--- src/rtl/serial_adder_pkg.sv ---
// Shared types and helpers for the serial adder: FSM state encoding, a
// one-bit full-adder cell and a ceil-log2 used to size the digit counter.
package serial_adder_pkg;

  typedef enum logic [1:0] {
    S_IDLE = 2'd0,
    S_RUN  = 2'd1,
    S_DONE = 2'd2
  } state_t;

  // Returns {carry_out, sum}.
  function automatic logic [1:0] full_add(input logic a, input logic b, input logic ci);
    return {(a & b) | (ci & (a ^ b)), a ^ b ^ ci};
  endfunction

  // ceil(log2(value)), never less than 1 so a counter always has a bit.
  function automatic int clog2_min1(input int value);
    int r;
    r = 0;
    while ((1 << r) < value) r++;
    return (r < 1) ? 1 : r;
  endfunction

endpackage

--- src/rtl/serial_adder_if.sv ---
// Request/result bundle of the serial adder; master drives operands, slave returns the sum.
interface serial_adder_if #(
  parameter int WIDTH = 8
);
  logic             start;
  logic [WIDTH-1:0] A;
  logic [WIDTH-1:0] B;
  logic             cin;
  logic             busy;
  logic             done;
  logic [WIDTH-1:0] out;
  logic             cy;
  logic             ovf;

  modport master (
    output start, A, B, cin,
    input  busy, done, out, cy, ovf
  );

  modport slave (
    input  start, A, B, cin,
    output busy, done, out, cy, ovf
  );
endinterface

--- src/rtl/serial_adder_digit_adder.sv ---
// Combinational DIGIT-bit ripple-carry adder; c_msb is the carry into the top bit,
// which on the last digit of a word is the carry into the word's sign bit.
module digit_adder
  import serial_adder_pkg::*;
#(
  parameter int DIGIT = 1
) (
  input  logic [DIGIT-1:0] a,
  input  logic [DIGIT-1:0] b,
  input  logic             ci,
  output logic [DIGIT-1:0] s,
  output logic             co,
  output logic             c_msb
);
  always_comb begin
    logic       c;
    logic [1:0] fa;
    s     = '0;
    c     = ci;
    c_msb = ci;
    fa    = '0;
    for (int i = 0; i < DIGIT; i++) begin
      c_msb = c;
      fa    = full_add(a[i], b[i], c);
      s[i]  = fa[0];
      c     = fa[1];
    end
    co = c;
  end
endmodule

--- src/rtl/serial_adder.sv ---
// Multi-cycle adder: DIGIT bits of A+B+cin per clock, LSB first; done pulses WIDTH/DIGIT+1 cycles after start.
// start is taken only in IDLE or DONE (back-to-back without a gap); starts while busy are dropped.
module serial_adder
  import serial_adder_pkg::*;
#(
  parameter int WIDTH = 8,
  parameter int DIGIT = 1
) (
  input logic           clk,
  input logic           rst,
  serial_adder_if.slave bus
);
  localparam int N  = WIDTH / DIGIT;
  localparam int CW = clog2_min1(N + 1);

  state_t           state;
  logic [WIDTH-1:0] a_sh;
  logic [WIDTH-1:0] b_sh;
  logic [WIDTH-1:0] res_sh;
  logic [WIDTH-1:0] res_next;
  logic [WIDTH-1:0] out_q;
  logic             carry;
  logic             cy_q;
  logic             ovf_q;
  logic             busy_q;
  logic             done_q;
  logic [CW-1:0]    cnt;
  logic [DIGIT-1:0] dsum;
  logic             dco;
  logic             dcmsb;
  logic             last_step;

  digit_adder #(.DIGIT(DIGIT)) u_digit (
    .a     (a_sh[DIGIT-1:0]),
    .b     (b_sh[DIGIT-1:0]),
    .ci    (carry),
    .s     (dsum),
    .co    (dco),
    .c_msb (dcmsb)
  );

  // New digit enters at the top so that after N steps the LSB digit sits at bit 0.
  assign res_next  = (res_sh >> DIGIT) | (WIDTH'(dsum) << (WIDTH - DIGIT));
  assign last_step = (cnt == CW'(N - 1));

  always_ff @(posedge clk) begin
    if (rst) begin
      state  <= S_IDLE;
      a_sh   <= '0;
      b_sh   <= '0;
      res_sh <= '0;
      carry  <= 1'b0;
      cnt    <= '0;
      busy_q <= 1'b0;
      done_q <= 1'b0;
      out_q  <= '0;
      cy_q   <= 1'b0;
      ovf_q  <= 1'b0;
    end else begin
      done_q <= 1'b0;
      case (state)
        S_IDLE, S_DONE: begin
          if (bus.start) begin
            a_sh   <= bus.A;
            b_sh   <= bus.B;
            carry  <= bus.cin;
            res_sh <= '0;
            cnt    <= '0;
            busy_q <= 1'b1;
            state  <= S_RUN;
          end else begin
            busy_q <= 1'b0;
            state  <= S_IDLE;
          end
        end
        S_RUN: begin
          a_sh   <= a_sh >> DIGIT;
          b_sh   <= b_sh >> DIGIT;
          res_sh <= res_next;
          carry  <= dco;
          cnt    <= cnt + CW'(1);
          if (last_step) begin
            out_q  <= res_next;
            cy_q   <= dco;
            ovf_q  <= dcmsb ^ dco;
            busy_q <= 1'b0;
            done_q <= 1'b1;
            state  <= S_DONE;
          end
        end
        default: begin
          busy_q <= 1'b0;
          state  <= S_IDLE;
        end
      endcase
    end
  end

  assign bus.busy = busy_q;
  assign bus.done = done_q;
  assign bus.out  = out_q;
  assign bus.cy   = cy_q;
  assign bus.ovf  = ovf_q;
endmodule
--- src/flat_wrapper.sv ---
// flat-port wrapper written by rule: the top's interface ports become plain ports
module serial_adder_flat import serial_adder_pkg::*;
#(
  parameter int WIDTH = 8,
  parameter int DIGIT = 1
)
  (clk, rst, bus_start, bus_A, bus_B, bus_cin, bus_busy, bus_done, bus_out, bus_cy, bus_ovf);
  serial_adder_if #(.WIDTH(WIDTH)) bus_i ();
  input logic clk;
  input logic rst;
  input wire logic [$bits(bus_i.start)-1:0] bus_start;
  input wire logic [$bits(bus_i.A)-1:0] bus_A;
  input wire logic [$bits(bus_i.B)-1:0] bus_B;
  input wire logic [$bits(bus_i.cin)-1:0] bus_cin;
  output wire logic [$bits(bus_i.busy)-1:0] bus_busy;
  output wire logic [$bits(bus_i.done)-1:0] bus_done;
  output wire logic [$bits(bus_i.out)-1:0] bus_out;
  output wire logic [$bits(bus_i.cy)-1:0] bus_cy;
  output wire logic [$bits(bus_i.ovf)-1:0] bus_ovf;
  assign bus_i.start = bus_start;
  assign bus_i.A = bus_A;
  assign bus_i.B = bus_B;
  assign bus_i.cin = bus_cin;
  assign bus_busy = bus_i.busy;
  assign bus_done = bus_i.done;
  assign bus_out = bus_i.out;
  assign bus_cy = bus_i.cy;
  assign bus_ovf = bus_i.ovf;
  serial_adder #(.WIDTH(WIDTH), .DIGIT(DIGIT)) u_core (.clk(clk), .rst(rst), .bus(bus_i));
endmodule
--- config.mk ---
export PLATFORM = ihp-sg13g2
export DESIGN_NAME = serial_adder_flat
export DESIGN_NICKNAME = d
export VERILOG_FILES = /design/src/rtl/serial_adder_pkg.sv /design/src/rtl/serial_adder_if.sv /design/src/rtl/serial_adder_digit_adder.sv /design/src/rtl/serial_adder.sv /design/src/flat_wrapper.sv
export SDC_FILE = /design/constraint.sdc
export NUM_CORES = 1
export LEC_CHECK = 0
export BUFFER_PORTS_ARGS = -buffer_cell sg13g2_buf_2
export CORE_ASPECT_RATIO = 1.5
export CORE_MARGIN = 20
export CORE_UTILIZATION = 51
export DETAILED_ROUTE_END_ITERATION = 12
export PLACE_DENSITY = 0.81
export RECOVER_POWER = 100
export SLEW_MARGIN = 20
export SYNTH_ARGS = -nofsm -noshare
export SYNTH_HDL_FRONTEND = slang
export SYNTH_HIERARCHICAL = 1
export SYNTH_SLANG_ARGS = --single-unit
--- constraint.sdc ---
create_clock -name clk -period 2.1 [get_ports clk]
set_input_delay 0.315 -clock clk [delete_from_list [all_inputs] [get_ports clk]]
set_output_delay 0.315 -clock clk [all_outputs]
set_load 0.05 [all_outputs]
* Word level (Yosys, flattened, before mapping)
Index checks and enable logic that the tools add are counted.
Storage, ports and cells: register bits 43, input bits 20, logic and storage cells 48
Operators by class: $add $sub $neg 1, equal/unequal tests 5, muxes and demuxes 17, bitwise operators 8, reduce and logical (&&, ||, !) cells 6
Operators with widths (count):
- 8-bit case mux with 2 select lines | 3
- 8-bit 2-to-1 mux | 3
- 7-bit by 8-bit bitwise OR with 8-bit output | 1
- 4-bit case mux with 2 select lines | 1
- 1-bit 2-to-1 mux | 5
- 4-bit by 1-bit adder with 4-bit output, second input constant | 1
- 4-bit by 3-bit equality test with 1-bit output, second input constant | 1
- 4-bit 2-to-1 mux | 1
- 1-bit case mux with 2 select lines | 2
- 2-bit case mux with 2 select lines | 1
- 2-bit AND reduction | 2
- 2-bit OR reduction | 2
- 1-bit XOR | 3
- 1-bit AND | 2
- 2-bit by 1-bit equality test with 1-bit output, second input constant | 1
- 2-bit equality test, second input constant | 1
- 2-bit logical NOT | 1
- 2-bit 2-to-1 mux | 1
- 2-bit by 1-bit inequality test with 1-bit output, second input constant | 1
- 2-bit inequality test, second input constant | 1
- 2-bit nonzero test | 1
- 1-bit NOT | 1
- 1-bit bitwise OR | 1

* Longest topological paths before layout
Gate-level depths: netlist of the first run.
depth in word-level cells 4, depth in mapped cells 5

* Modules after synthesis
The synthesis of the first run kept the hierarchy.
By module, submodules not included:
- serial_adder | times used 1, cells an instance 217, area each 3748.6 um^2, sequential area each 2008.5 um^2
- digit_adder | times used 1, cells an instance 6, area each 59.9 um^2, sequential area each 0.0 um^2

* Worst setup path before layout of the first run
Ideal clock, no wire load.
kind input -> register, start point input bus_start, end point register u_core.carry, library setup time 123 ps, arrival time 867 ps, required time 1977 ps, slack 1110 ps, cell stages on the path 5, buffers on the path 2, cell sequence nor2b_1 buf_2 buf_8 mux2_1 a21oi_1
On the way: cells in the longest elaborated chain, start to end 2
Ends and longest elaborated chain:
- start: declaration | RTL line flat_wrapper.sv:11 | input wire logic [$bits(bus_i.start)-1:0] bus_start;
- 2-bit inequality test (no line)
- 2-bit AND reduction (no line)
- end signal: assignment | RTL line serial_adder.sv:66 | carry <= bus.cin;
- end signal: assignment | RTL line serial_adder.sv:80 | carry <= dco;
- end: declaration | RTL line serial_adder.sv:22 | logic carry;
Every way passes these cells. A chain may end at the register's enable or synchronous reset.

* Worst setup path after layout of the first run
start point register u_core.cnt[0], end point register u_core.out_q[5] (netlist: u_core/bus.out[5])
On the way: cells in the longest elaborated chain, start to end 2
Ends and longest elaborated chain:
- start: declaration | RTL line serial_adder.sv:27 | logic [CW-1:0] cnt;
- start signal: assignment | RTL line serial_adder.sv:81 | cnt <= cnt + CW'(1);
- 4-bit by 3-bit equality test with 1-bit output | RTL line serial_adder.sv:44 | assign last_step = (cnt == CW'(N - 1));
- 2-bit AND reduction (no line)
- end signal: assignment | RTL line serial_adder.sv:83 | out_q <= res_next;
- end: declaration | RTL line serial_adder.sv:21 | logic [WIDTH-1:0] out_q;
Every way passes these cells.

==> flow_results.org, run 1 <==
** Hold path
- End point of the most critical hold path :: u_core/a_sh[7]
- Worst hold path type :: input port to register
- The worst hold path passes through 3 cells.
- Hold_sp :: bus_A[7]

** GRT
- The number of global-route vias before repair is 1627.
- Initial antenna violation count :: 0
- Total track usage :: 5.406%
- Entering global routing, the biggest net connects 9 pins.
- The first global-routing pass estimated 9.511 mm of wire.
- Global routing finished with a remaining overflow of 0.

** Floorplanning
- The region available for standard cell placement spans 0.007152 sq mm.
- The die covers 0.01612 sq mm.
- The floorplan step set the die height to 145.8 um.
- Overall die width :: 110.6 um
- The flow inserted 0 tap cells.
- For this configuration, the core starts out at a cell density of 53.25%.
- For this design the top-level I/O count stands at 32.
- Std-Cell Rows :: 27

** Yosys
- Syn avg cell area :: 17.08 sq um
- For this run, the number of Yosys warnings is 5.
- Gate count after technology mapping :: 223
- Of the synthesized area, sequential elements account for 52.74%.
- By area the synthesized netlist is led by dfrbpq_1 53%, mux2_1 12%, a21oi_1 6.9%.
- Register bit total from synthesis :: 41
- Summed over all instances, the cell type with the most area after synthesis is dfrbpq_1.
- Commonest cells in the synthesized netlist :: 41 x dfrbpq_1, 31 x inv_1, 29 x a21oi_1
- Post-synth cell types :: 22
- Top flip-flop cell by instance count after synthesis :: dfrbpq_1
- Synth top area share :: 52.74%
- Yosys instantiated no cell more often than dfrbpq_1.
- Netlist area before placement :: 0.003808 sq mm

** Critical path
- Reg-to-reg critical path endpoint :: u_core/bus.out[5]
- Worst-path maximum fanout :: 7
- The worst setup path is captured at a register.
- Worst reg2reg path depth :: 4
- The setup path with the least slack is of type register to register.
- Type of element launching the critical path :: register
- Across all register-to-register paths, the minimum setup slack is 790 ps.
- Data arrival time at the worst-slack endpoint :: 1430 ps
- For the worst setup path, the data required time is 2220 ps.
- The worst register-to-register path begins at u_core/cnt[0].

** Place
- OpenSTA, run right after detailed placement, puts the worst setup slack at 819.8 ps.
- After detailed placement, the design holds a cell count of 296.
- Port buffering added 31 buffers.
- The congestion estimate from routability-driven global placement came to 0.4848.
- Placed wire-length estimate :: 4.646 mm
- After detailed placement, the total cell area comes to 0.004342 sq mm.

** Timing
- Max-fanout violation count :: 0
- The hold violation count in the final report is 0.
- Headroom to the max-slew limit :: 87.50%
- Setup repair after global routing left no endpoint under its margin.
- Clock period minus final worst setup slack :: 1310 ps
- Worst Skew :: 4.553 ps
- Total Negative Setup Slacks :: 0 ps
- At the pin with the least slew margin, the transition time is 313.5 ps.
- Max Slew Vio Count :: 0
- Final count of negative-setup-slack endpoints :: 0
- Period utilisation layout :: 62.37%
- For this run, the top clock speed supported by timing is 763.5 MHz.
- Across all setup checks in the final design, the least slack found is 790.3 ps.

** Route
- Detailed-route wire length :: 5.956 mm
- Number of DRC violations after detailed routing :: 0
- Total via count in the routed design :: 1555
- Via-to-Cell Ratio :: 4.984
- The pre-antenna-repair detailed-routing pass consisted of 4 iterations.
- Antenna-violating nets left :: 0
- The detailed router finished its first iteration with 93 violations.
- Wire per inst :: 19.09 um

** Clock tree
- Clock slew seen by the registers of the worst setup and hold paths :: 40 ps
- # clock sinks :: 41
- Clock tree synthesis inserted a total of 9 buffers.
- CTS-repair resized insts :: 0
- Number of levels in the clock H-tree :: 3
- Max Root-Sink Buffers :: 2
- CTS tree :: done
- Clk Latency, worst-skew pair :: 230 ps
- Number of buffers inserted for hold repair after clock tree synthesis :: 0
- Setup repair bufs after CTS :: 0
- Library cell used as clock root buffer :: buf_4

** Finish
- For this run, the post-layout net count is 327.
- The number of antenna diodes in the final layout is 0.
- Count of non-filler cells in the finished layout :: 312
- Once layout is complete, the utilization of the core stands at 62.66%.
- Share of final-layout standard cells stronger than drive strength 1 :: 8.974%
- Layout Cell Area excl Fill :: 0.004482 sq mm
- Compared with the post-synthesis result, the final layout area differs by 17.68%.

** Power and ir drop
- Leakage component of the power :: 179.1 nW
- Power density normalized to cell area :: 356.9 mW/mm^2
- IR Drop Worst-Case VDD :: 0.004880 V

** Run
- Maxcap violations :: 0

** Run status
- The run finished with clean final reports.
-- worst max path at each step --
stage / start / end / slack [ps]
global placement: bus_start / u_core/b_sh[5] / 840
global route: u_core/cnt[0] / u_core/bus.out[5] / 640
finish: u_core/cnt[0] / u_core/bus.out[5] / 790
detailed placement: bus_start / u_core/a_sh[2] / 820
floorplan: bus_start / u_core/carry / 1110
CTS: u_core/state[0] / u_core/b_sh[7] / 860
-- routing by layer --
layer | vias to the layer above | routed length (um) | global-route usage (%)
Metal4 | 0 | 83 | 0.1183
Metal1 | 889 | - | -
Metal2 | 650 | 3505 | 15.00
Metal5 | - | 0 | 0
Metal3 | 16 | 2368 | 7.478
-- state kept, by name, indices dropped and copies added, names as in the netlist --
| signal | flops |
|---|---|
| u_core/a_sh | 8 |
| u_core/res_sh | 7 |
| u_core/bus.ovf | 1 |
| u_core/carry | 1 |
| u_core/bus.out | 8 |
| u_core/cnt | 4 |
| u_core/b_sh | 8 |
| u_core/state | 2 |
| u_core/bus.cy | 1 |
| u_core/bus.done | 1 |
-- through the flow --
stage	total power, W	hold slack, ps
global route	0.001653	231.9
detailed placement	0.001262	296.7
global placement	0.001256	293.1
finish	0.001599	255.7
CTS	0.001608	253.4
floorplan	0.001229	277.6
-- area by class of cell --
class,count,area [sq um]
multi-input cells,134,1448
flip-flops and latches,41,2009
inverters,31,168.7
clock inverters,7,38.10
tie cells,41,297.6
clock buffers,9,130.6
fillers,407,2671
repair buffers,49,390.1
-- placed cells by master, fill, tap and decap left out, drive strengths merged --
master	Yosys	routed
nand2	11	11
a21o	1	1
dfrbpq	41	41
xnor2	3	3
nand3	12	12
nor2	3	3
mux2	25	25
tiehi	1	41
or2	1	1
nor4	2	2
and3	1	1
inv	31	38
nand2b	3	3
o21ai	18	18
buf	16	58
nor3	1	1
or3	1	1
a21oi	29	29
nor2b	23	23
-- kinds of logic after synthesis --
family,after synthesis,synth area share [%]
and+or+nand+nor,58,13.63
AOI/OAI and AO/OA,48,11.53
muxes,25,11.91
DFF,41,52.74
buffers and inverters,47,8.861
other,1,0.1906
xor gates and xnor gates,3,1.143
-- worst max-delay path, stage by stage, from the launching register on --
cell and delay, ps:
dfrbpq_1 230, nand3_1 190, nor3_1 300, buf_1 260, mux2_1 210
-- power breakdown --
part	internal [W]	switching, W
Sequential	0.00110	0.0000149
Clock	0.000167	0.000183
Combinational	0.0000609	0.0000763
Note: power is estimated with default switching activity, not from simulation.
==> inputs of run 2 (changes only) <==
ABC_AREA = 1   (was default)
PLACE_DENSITY = 0.84   (was 0.81)
clock period = 1.15 ns   (was 2.1 ns; I/O delays follow)
==> flow_results.org, run 2 <==
** Yosys
- The register bit count reported by yosys is 41 (unchanged).
- The Yosys warning count was 5 (unchanged).
- Leading post-synthesis cells by cell area :: dfrbpq_1 54%, nand2_1 6.5%, nor3_1 5.4%
- Syn avg cell area :: 16.62 sq um (-2.7%)
- The cell area after synthesis came to 0.003707 sq mm (-2.7%).
- The biggest area contributor in the post-synthesis netlist is dfrbpq_1.
- In the post-synthesis netlist, the cell with the most instances is dfrbpq_1.
- Commonest cells in the synthesized netlist :: 41 x dfrbpq_1, 33 x nand2_1, 22 x nor3_1
- The part of the Yosys area used for sequential elements was 54.19% (+1.4 points).
- Synth top area share :: 54.19% (+1.4 points)
- Top flip-flop cell by instance count after synthesis :: dfrbpq_1
- The number of instances in the synthesized netlist is 223 (unchanged).
- Post-synth cell types :: 24 (+9.1%)

** Run
- Maxcap violations :: 0 (unchanged)

** GRT
- The maximum number of pins on one net before global-route repair was 9 (unchanged).
- Vias in the first global route :: 1632 (+0.31%)
- The total grt overflow came to 0 (unchanged).
- The total track usage came to 5.474% (+0.068 points).
- The number of antenna violations at the first check in global routing was 0 (unchanged).
- Global-route wire length before repair :: 9.619 mm (+1.1%)

** Power and ir drop
- The total design power was 0.002930 W (+83%).
- Leakage component of the power :: 161.2 nW (-10%)
- The power per unit of standard cell area came to 670.6 mW/mm^2 (+88%).
- IR Drop Worst-Case VDD :: 0.006563 V (+34%)

** Timing
- Worst hold-check slack :: 125.3 ps (-130.4 ps)
- The worst relative slew slack is 91.12% (+3.6 points).
- Final count of negative-setup-slack endpoints :: 0 (unchanged)
- Worst Skew :: 4.241 ps (-0.3118 ps)
- The ratio of final minimum period to clock period is 87.82% (+25 points).
- Max Slew Vio Count :: 0 (unchanged)
- The clock period minus worst slack was 1010 ps (-299.8 ps).
- Total Negative Setup Slacks :: 0 ps (unchanged)
- The transition time at the pin with the least slew margin came to 222.5 ps (-90.97 ps).
- Maximum achievable frequency :: 990.2 MHz (+30%)
- Max-fanout violation count :: 0 (unchanged)
- The final worst slack is 140.1 ps (-650.2 ps).
- The hold violation count in the final report was 0 (unchanged).
- Setup repair after global routing missed its margin :: false

** Floorplanning
- The number of tap cells added at floorplan was 0 (unchanged).
- Std-Cell Rows :: 26 (-3.7%)
- Overall die width :: 109.6 um (-0.85%)
- The vertical die dimension came to 144.4 um (-0.97%).
- The top-level I/O count came to 32 (unchanged).
- The initial core utilization came to 54.57% (+1.3 points).
- Die ar. :: 0.01583 sq mm (-1.8%)
- The area of the core was 0.006793 sq mm (-5.0%).

** Place
- The placer's final routability congestion estimate was 0.4908 (+1.2%).
- Port Buffers :: 31 (unchanged)
- The setup slack at placement is 151.2 ps (-668.6 ps).
- The HPWL reported at the end of detailed placement was 4.724 mm (+1.7%).

** Clock tree
- The clock net sink count was 41 (unchanged).
- Max Root-Sink Buffers :: 2 (unchanged)
- The hold buffer count at CTS came to 0 (unchanged).
- Library cell used as clock root buffer :: buf_4
- The clock transition at the register clock pins on the worst setup and hold paths after CTS was 50 ps (about the same).
- The post-CTS setup-driven buffer insertion count is 0 (unchanged).
- Clk Latency, worst-skew pair :: 230 ps (about the same)
- TritonCTS built the clock tree.
- Number of levels in the clock H-tree :: 3 (unchanged)
- The quantity of gates resized following cts was 0 (unchanged).
- Number of buffers inserted during clock tree synthesis :: 9 (unchanged)

** Critical path
- Worst setup path startpoint :: u_core/state[0]
- Crit Path Class :: register to register
- In this run the critical register-to-register path is launched from u_core/state[0].
- The data required time of the critical path came to 1250 ps (-970 ps).
- Data arrival time at the worst-slack endpoint :: 1110 ps (-320 ps)
- The worst setup path is launched from a register.
- Worst reg2reg path depth :: 7 (+3)
- Crit path capture type :: register
- Worst-path maximum fanout :: 7 (unchanged)

** Hold path
- Hold_sp :: rst
- The hold-critical path depth came to 2 (-1).
- The tightest min-delay check is of the input port to register type.

** Finish
- The share of post-route cells with drive strength above 1 is 16.35% (+7.4 points).
- Multi-input combinational cell area :: 0.001377 sq mm (-4.9%)
- The top cell types in the final layout, fill and taps aside, are 41 x dfrbpq_1, 41 x tiehi, 33 x buf_1, 33 x nand2_1, 23 x nor3_1.
- The number of diodes came to 0 (unchanged).
- Synthesis-to-finish area growth :: 17.87%
- The register cell area after layout is 0.002009 sq mm (unchanged).
- Number of nets in the finished design :: 333 (+1.8%)
- Fill count :: 399 (-2.0%)

** Route
- The antenna violation net count after detailed routing came to 0 (unchanged).
- Via-to-Cell Ratio :: 5.060 (+1.5%)
- The number of detailed-route iterations in the first pass is 4 (unchanged).
- The number of vias after detailed routing came to 1609 (+3.5%).
- DR WL Metal4 :: 44 um (-47%)
- Wire per inst :: 18.75 um (-1.8%)
- DR WL Metal3 :: 2.365 mm (-0.13%)
- Metal2 layer wirelength in the final routing :: 3.554 mm (+1.4%)
- Number of DRC violations after detailed routing :: 0 (unchanged)
- Signal routing reaches up to Metal4.
- The total routed wirelength came to 5.964 mm (+0.13%).
- The violation count after the first detailed-route iteration was 62 (-33%).

** Run status
- Result of the run :: completed
run 2: changes by cell type in the layout (fill, tap and decap cells not counted), moves of 7 or more:
| cell | change |
|---|---|
| a21oi_1 | -18 |
| inv_1 | -18 |
| mux2_1 | -25 |
| nand2_1 | +22 |
| nand4_1 | +7 |
| nor2_1 | +16 |
| nor2_2 | +10 |
| nor2b_1 | -22 |
| nor3_1 | +22 |
| nor3_2 | +7 |
run 2: path summary, 6_finish.rpt:
check	to	slack, ps
worst min register to register	u_core/bus.out[6]	290
worst max-delay path	u_core/res_sh[2]	140
worst max register to register	u_core/res_sh[2]	140
worst min-delay path	u_core/res_sh[1]	130
run 2: final cells by class:
class / count / share of cell area (%)
clock buffers: 9 / 2.990
tie cells: 41 / 6.811
multi-input cells: 151 / 31.52
clock inverters: 7 / 0.8721
flip-flops and latches: 41 / 45.97
inverters: 16 / 2.201
repair buffers: 53 / 9.635
run 2: report_power, final:
group / internal, W / switching (W) / total [W]
logic: 0.0000916 / 0.000159 / 0.000250
registers: 0.00201 / 0.0000318 / 0.00204
clock network: 0.000306 / 0.000334 / 0.000639
run 2: per-stage QoR:
step	utilization, %	area, sq um	cells
5_1_grt	64.32	4369	318
3_3_place_gp	62.50	4246	302
4_1_cts	64.98	4414	318
6_report	64.32	4369	318
2_1_floorplan	-	3997	263
3_5_place_dp	62.50	4246	302
run 2: per-layer routing:
metal	up-vias	global-route usage [%]
Metal1	919	-
Metal2	678	14.74
Metal3	12	7.993
Metal4	0	0
Metal5	-	0
run 2: cell families after synthesis:
family                 Yosys count  synth area share, %
buffers and inverters           30                7.979
AND/OR/NAND/NOR                119                29.42
AO/OA/AOI/OAI                   30                7.438
flip-flops                      41                54.19
XOR/XNOR                         2               0.7832
other                            1               0.1958
run 2: critical path, cell delays in order, from the launching register on:
cell	delay (ps)
dfrbpq_1	200
inv_1	40
nor2_2	60
buf_1	140
nor2_1	130
buf_1	170
nand2_1	70
a21oi_1	70
==> inputs of run 3 (changes only) <==
CORE_UTILIZATION = 48   (was 51)
PLACE_DENSITY = 0.8   (was 0.84)
SETUP_SLACK_MARGIN = 0.15   (was default)
==> flow_results.org, run 3 (synthesis results as in run 2) <==
** GRT
- Global routing Metal2 resource utilization :: 17.22% (+2.5 points)
- The maximum number of pins on one net before global-route repair is 9 (unchanged).
- The number of antenna violations at the first check in global routing came to 0 (unchanged).
- The first-pass GRT wire length came to 10.61 mm (+10%).
- The routing usage on Metal4 is 0% (unchanged).
- The number of global-route vias before repair was 1711 (+4.8%).
- Gr ovfl total :: 0 (unchanged)
- Busiest layer in global routing :: Metal2
- GR Util Metal3 :: 7.451% (-0.54 points)
- Total track usage :: 5.841% (+0.37 points)

** Power and ir drop
- The power per unit of standard cell area is 659.7 mW/mm^2 (-1.6%).
- The cell leakage power was 185.3 nW (+15%).
- The worst voltage drop across the vdd grid came to 0.005932 V (-9.6%).

** Timing
- Headroom to the max-slew limit :: 90.90% (-0.22 points)
- The setup TNS came to 0 ps (unchanged).
- Max-fanout violation count :: 0 (unchanged)
- Final-report hold violation count :: 0 (unchanged)
- Pin slew with the least headroom to its limit :: 228.1 ps (+5.606 ps)
- Setup repair after global routing missed its margin :: true
- The ratio of final minimum period to clock period came to 88.90% (+1.1 points).
- Worst hold-check slack :: 114.7 ps (-10.61 ps)
- Clock period minus final worst setup slack :: 1022 ps (+12.41 ps)
- Maximum achievable frequency :: 978.1 MHz (-1.2%)
- The clock skew after layout was 6.672 ps (+2.431 ps).
- Final count of negative-setup-slack endpoints :: 0 (unchanged)
- The final max-slew violation count is 0 (unchanged).

** Floorplanning
- Die height :: 147.6 um (+2.2%)
- Die ar. :: 0.01650 sq mm (+4.2%)
- Number of placed I/O pins :: 32 (unchanged)
- Area of the core :: 0.007299 sq mm (+7.5%)
- The standard-cell row count came to 27 (+3.8%).
- The die width came to 111.8 um (+2.0%).
- The initial core utilization was 50.78% (-3.8 points).
- The number of tap cells added at floorplan is 0 (unchanged).

** Route
- Antenna-violating nets left :: 0 (unchanged)
- The violation count after the first detailed-route iteration came to 114 (+84%).
- The number of design rule violations left after detail routing came to 0 (unchanged).
- Total via count in the routed design :: 1695 (+5.3%)
- Number of search-and-repair iterations in the first detailed-routing pass :: 4 (unchanged)
- The routed via count divided by cell count came to 5.199 (+2.8%).
- Wire per inst :: 20.03 um (+6.8%)
- Detailed-route wire length :: 6.529 mm (+9.5%)
- The wire length on Metal3 was 2.428 mm (+2.7%).
- The amount of wire on Metal4 after detailed routing came to 178 um (+300%).
- The Metal2 layer wirelength in the final routing is 3.922 mm (+10%).

** Clock tree
- # clock sinks :: 41 (unchanged)
- Number of buffers inserted during clock tree synthesis :: 9 (unchanged)
- CTS tree :: done
- The CTS H-tree depth was 3 (unchanged).
- The maximum buffer depth of the clock tree was 2 (unchanged).
- Library cell used as clock root buffer :: buf_4
- The clock insertion delay at the later pin of the skew report was 230 ps (about the same).
- The hold buffer count at CTS came to 0 (unchanged).
- Clock slew seen by the registers of the worst setup and hold paths :: 50 ps (about the same)

** Critical path
- The worst setup path is captured at a register.
- Critical Path RT :: 1250 ps (about the same)
- The peak fanout along the critical path is 4 (-3).
- By startpoint and endpoint, the worst setup path is classified as register to register.
- Type of element launching the critical path :: register
- Data arrival time at the worst-slack endpoint :: 1120 ps (about the same)

** Finish
- The share of post-route cells with drive strength above 1 is 19.02% (+2.7 points).
- Synthesis-to-finish area growth :: 21.00%
- The number of diodes is 0 (unchanged).
- Commonest cells after routing, fill and taps aside :: 41 x tiehi, 39 x dfrbpq_1, 34 x nand2_1, 32 x buf_1, 25 x nor3_1
- Count of non-filler cells in the finished layout :: 326 (+2.5%)
- Area used by sequential logic in the layout :: 0.002012 sq mm (+0.18%)
- Leaving out fill and tap cells, the most frequent cell in the layout is tiehi.
- The area used by multi-input combinational logic is 0.001363 sq mm (-1.1%).
- Fill count :: 438 (+9.8%)
- Number of nets in the finished design :: 341 (+2.4%)

** Place
- Placed wire-length estimate :: 5.124 mm (+8.5%)
- Routability congestion estimate from global placement :: 0.4857 (-1.0%)
- The port buffer count came to 31 (unchanged).
- Number of cells after detailed placement :: 304 (+0.66%)

** Hold path
- In this run the worst hold path is classified as input port to register.

** Run
- The number of max-capacitance violations reported was 0 (unchanged).

** Run status
- The flow ran to the end, and the final reports show no timing, DRC or antenna violations.
==> run 3: power by group <==
| group | internal [W] | switching (W) |
|---|---|---|
| clock network | 0.000306 | 0.000334 |
| logic | 0.000107 | 0.000168 |
| registers | 0.00201 | 0.0000331 |
==> run 3: path summary, 6_finish.rpt <==
| path | startpoint | end | slack [ps] | cells past startpoint |
|---|---|---|---|---|
| max reg2reg | u_core/a_sh[0] | u_core/bus.cy | 130 | 9 |
| min reg2reg | u_core/bus.out[3] | u_core/bus.out[3] | 290 | 2 |
| max | u_core/a_sh[0] | u_core/bus.cy | 130 | 9 |
| min | rst | u_core/res_sh[1] | 110 | 2 |
==> run 3: area by class of cell <==
type                    instances  share of cell area, %
multi-input cells             151                  30.38
tie cells                      41                  6.634
clock buffers                   9                  2.913
repair buffers                 61                  12.18
clock inverters                 7                 0.8495
flip-flops and latches         41                  44.86
inverters                      16                  2.184
==> run 3: per-layer routing <==
| layer | vias to the layer above | share of wire, % |
|---|---|---|
| Metal1 | 935 | - |
| Metal2 | 727 | 60 |
| Metal3 | 33 | 37 |
| Metal4 | 0 | 2.7 |
| Metal5 | - | 0 |
==> run 3: per-stage QoR <==
stage / area (sq um) / total power (W) / setup slack (ps) / util (%)
finish: 4485 / 0.002959 / 127.7 / 61.45
global placement: 4277 / 0.002315 / 168.7 / 58.59
floorplan: 3997 / 0.002266 / 173.9 / -
global route: 4485 / 0.003064 / 75.01 / 61.45
CTS: 4456 / 0.002967 / 119.8 / 61.05
detailed placement: 4277 / 0.002328 / 102.6 / 58.59
==> run 3: worst max-delay path, stage by stage (launching register included) <==
cell and delay [ps]:
dfrbpq_1 240, inv_1 50, nand2_1 60, inv_1 40, o21ai_1 160, buf_1 140
inv_1 40, nand3_1 40, nand2_1 50, nor2_1 60
==> run 3: what timing repair did <==
action	in CTS	in global routing
setup buffers	1	5
gates resized for setup	2	18
setup endpoints to repair	20	30
pin swaps	1	3
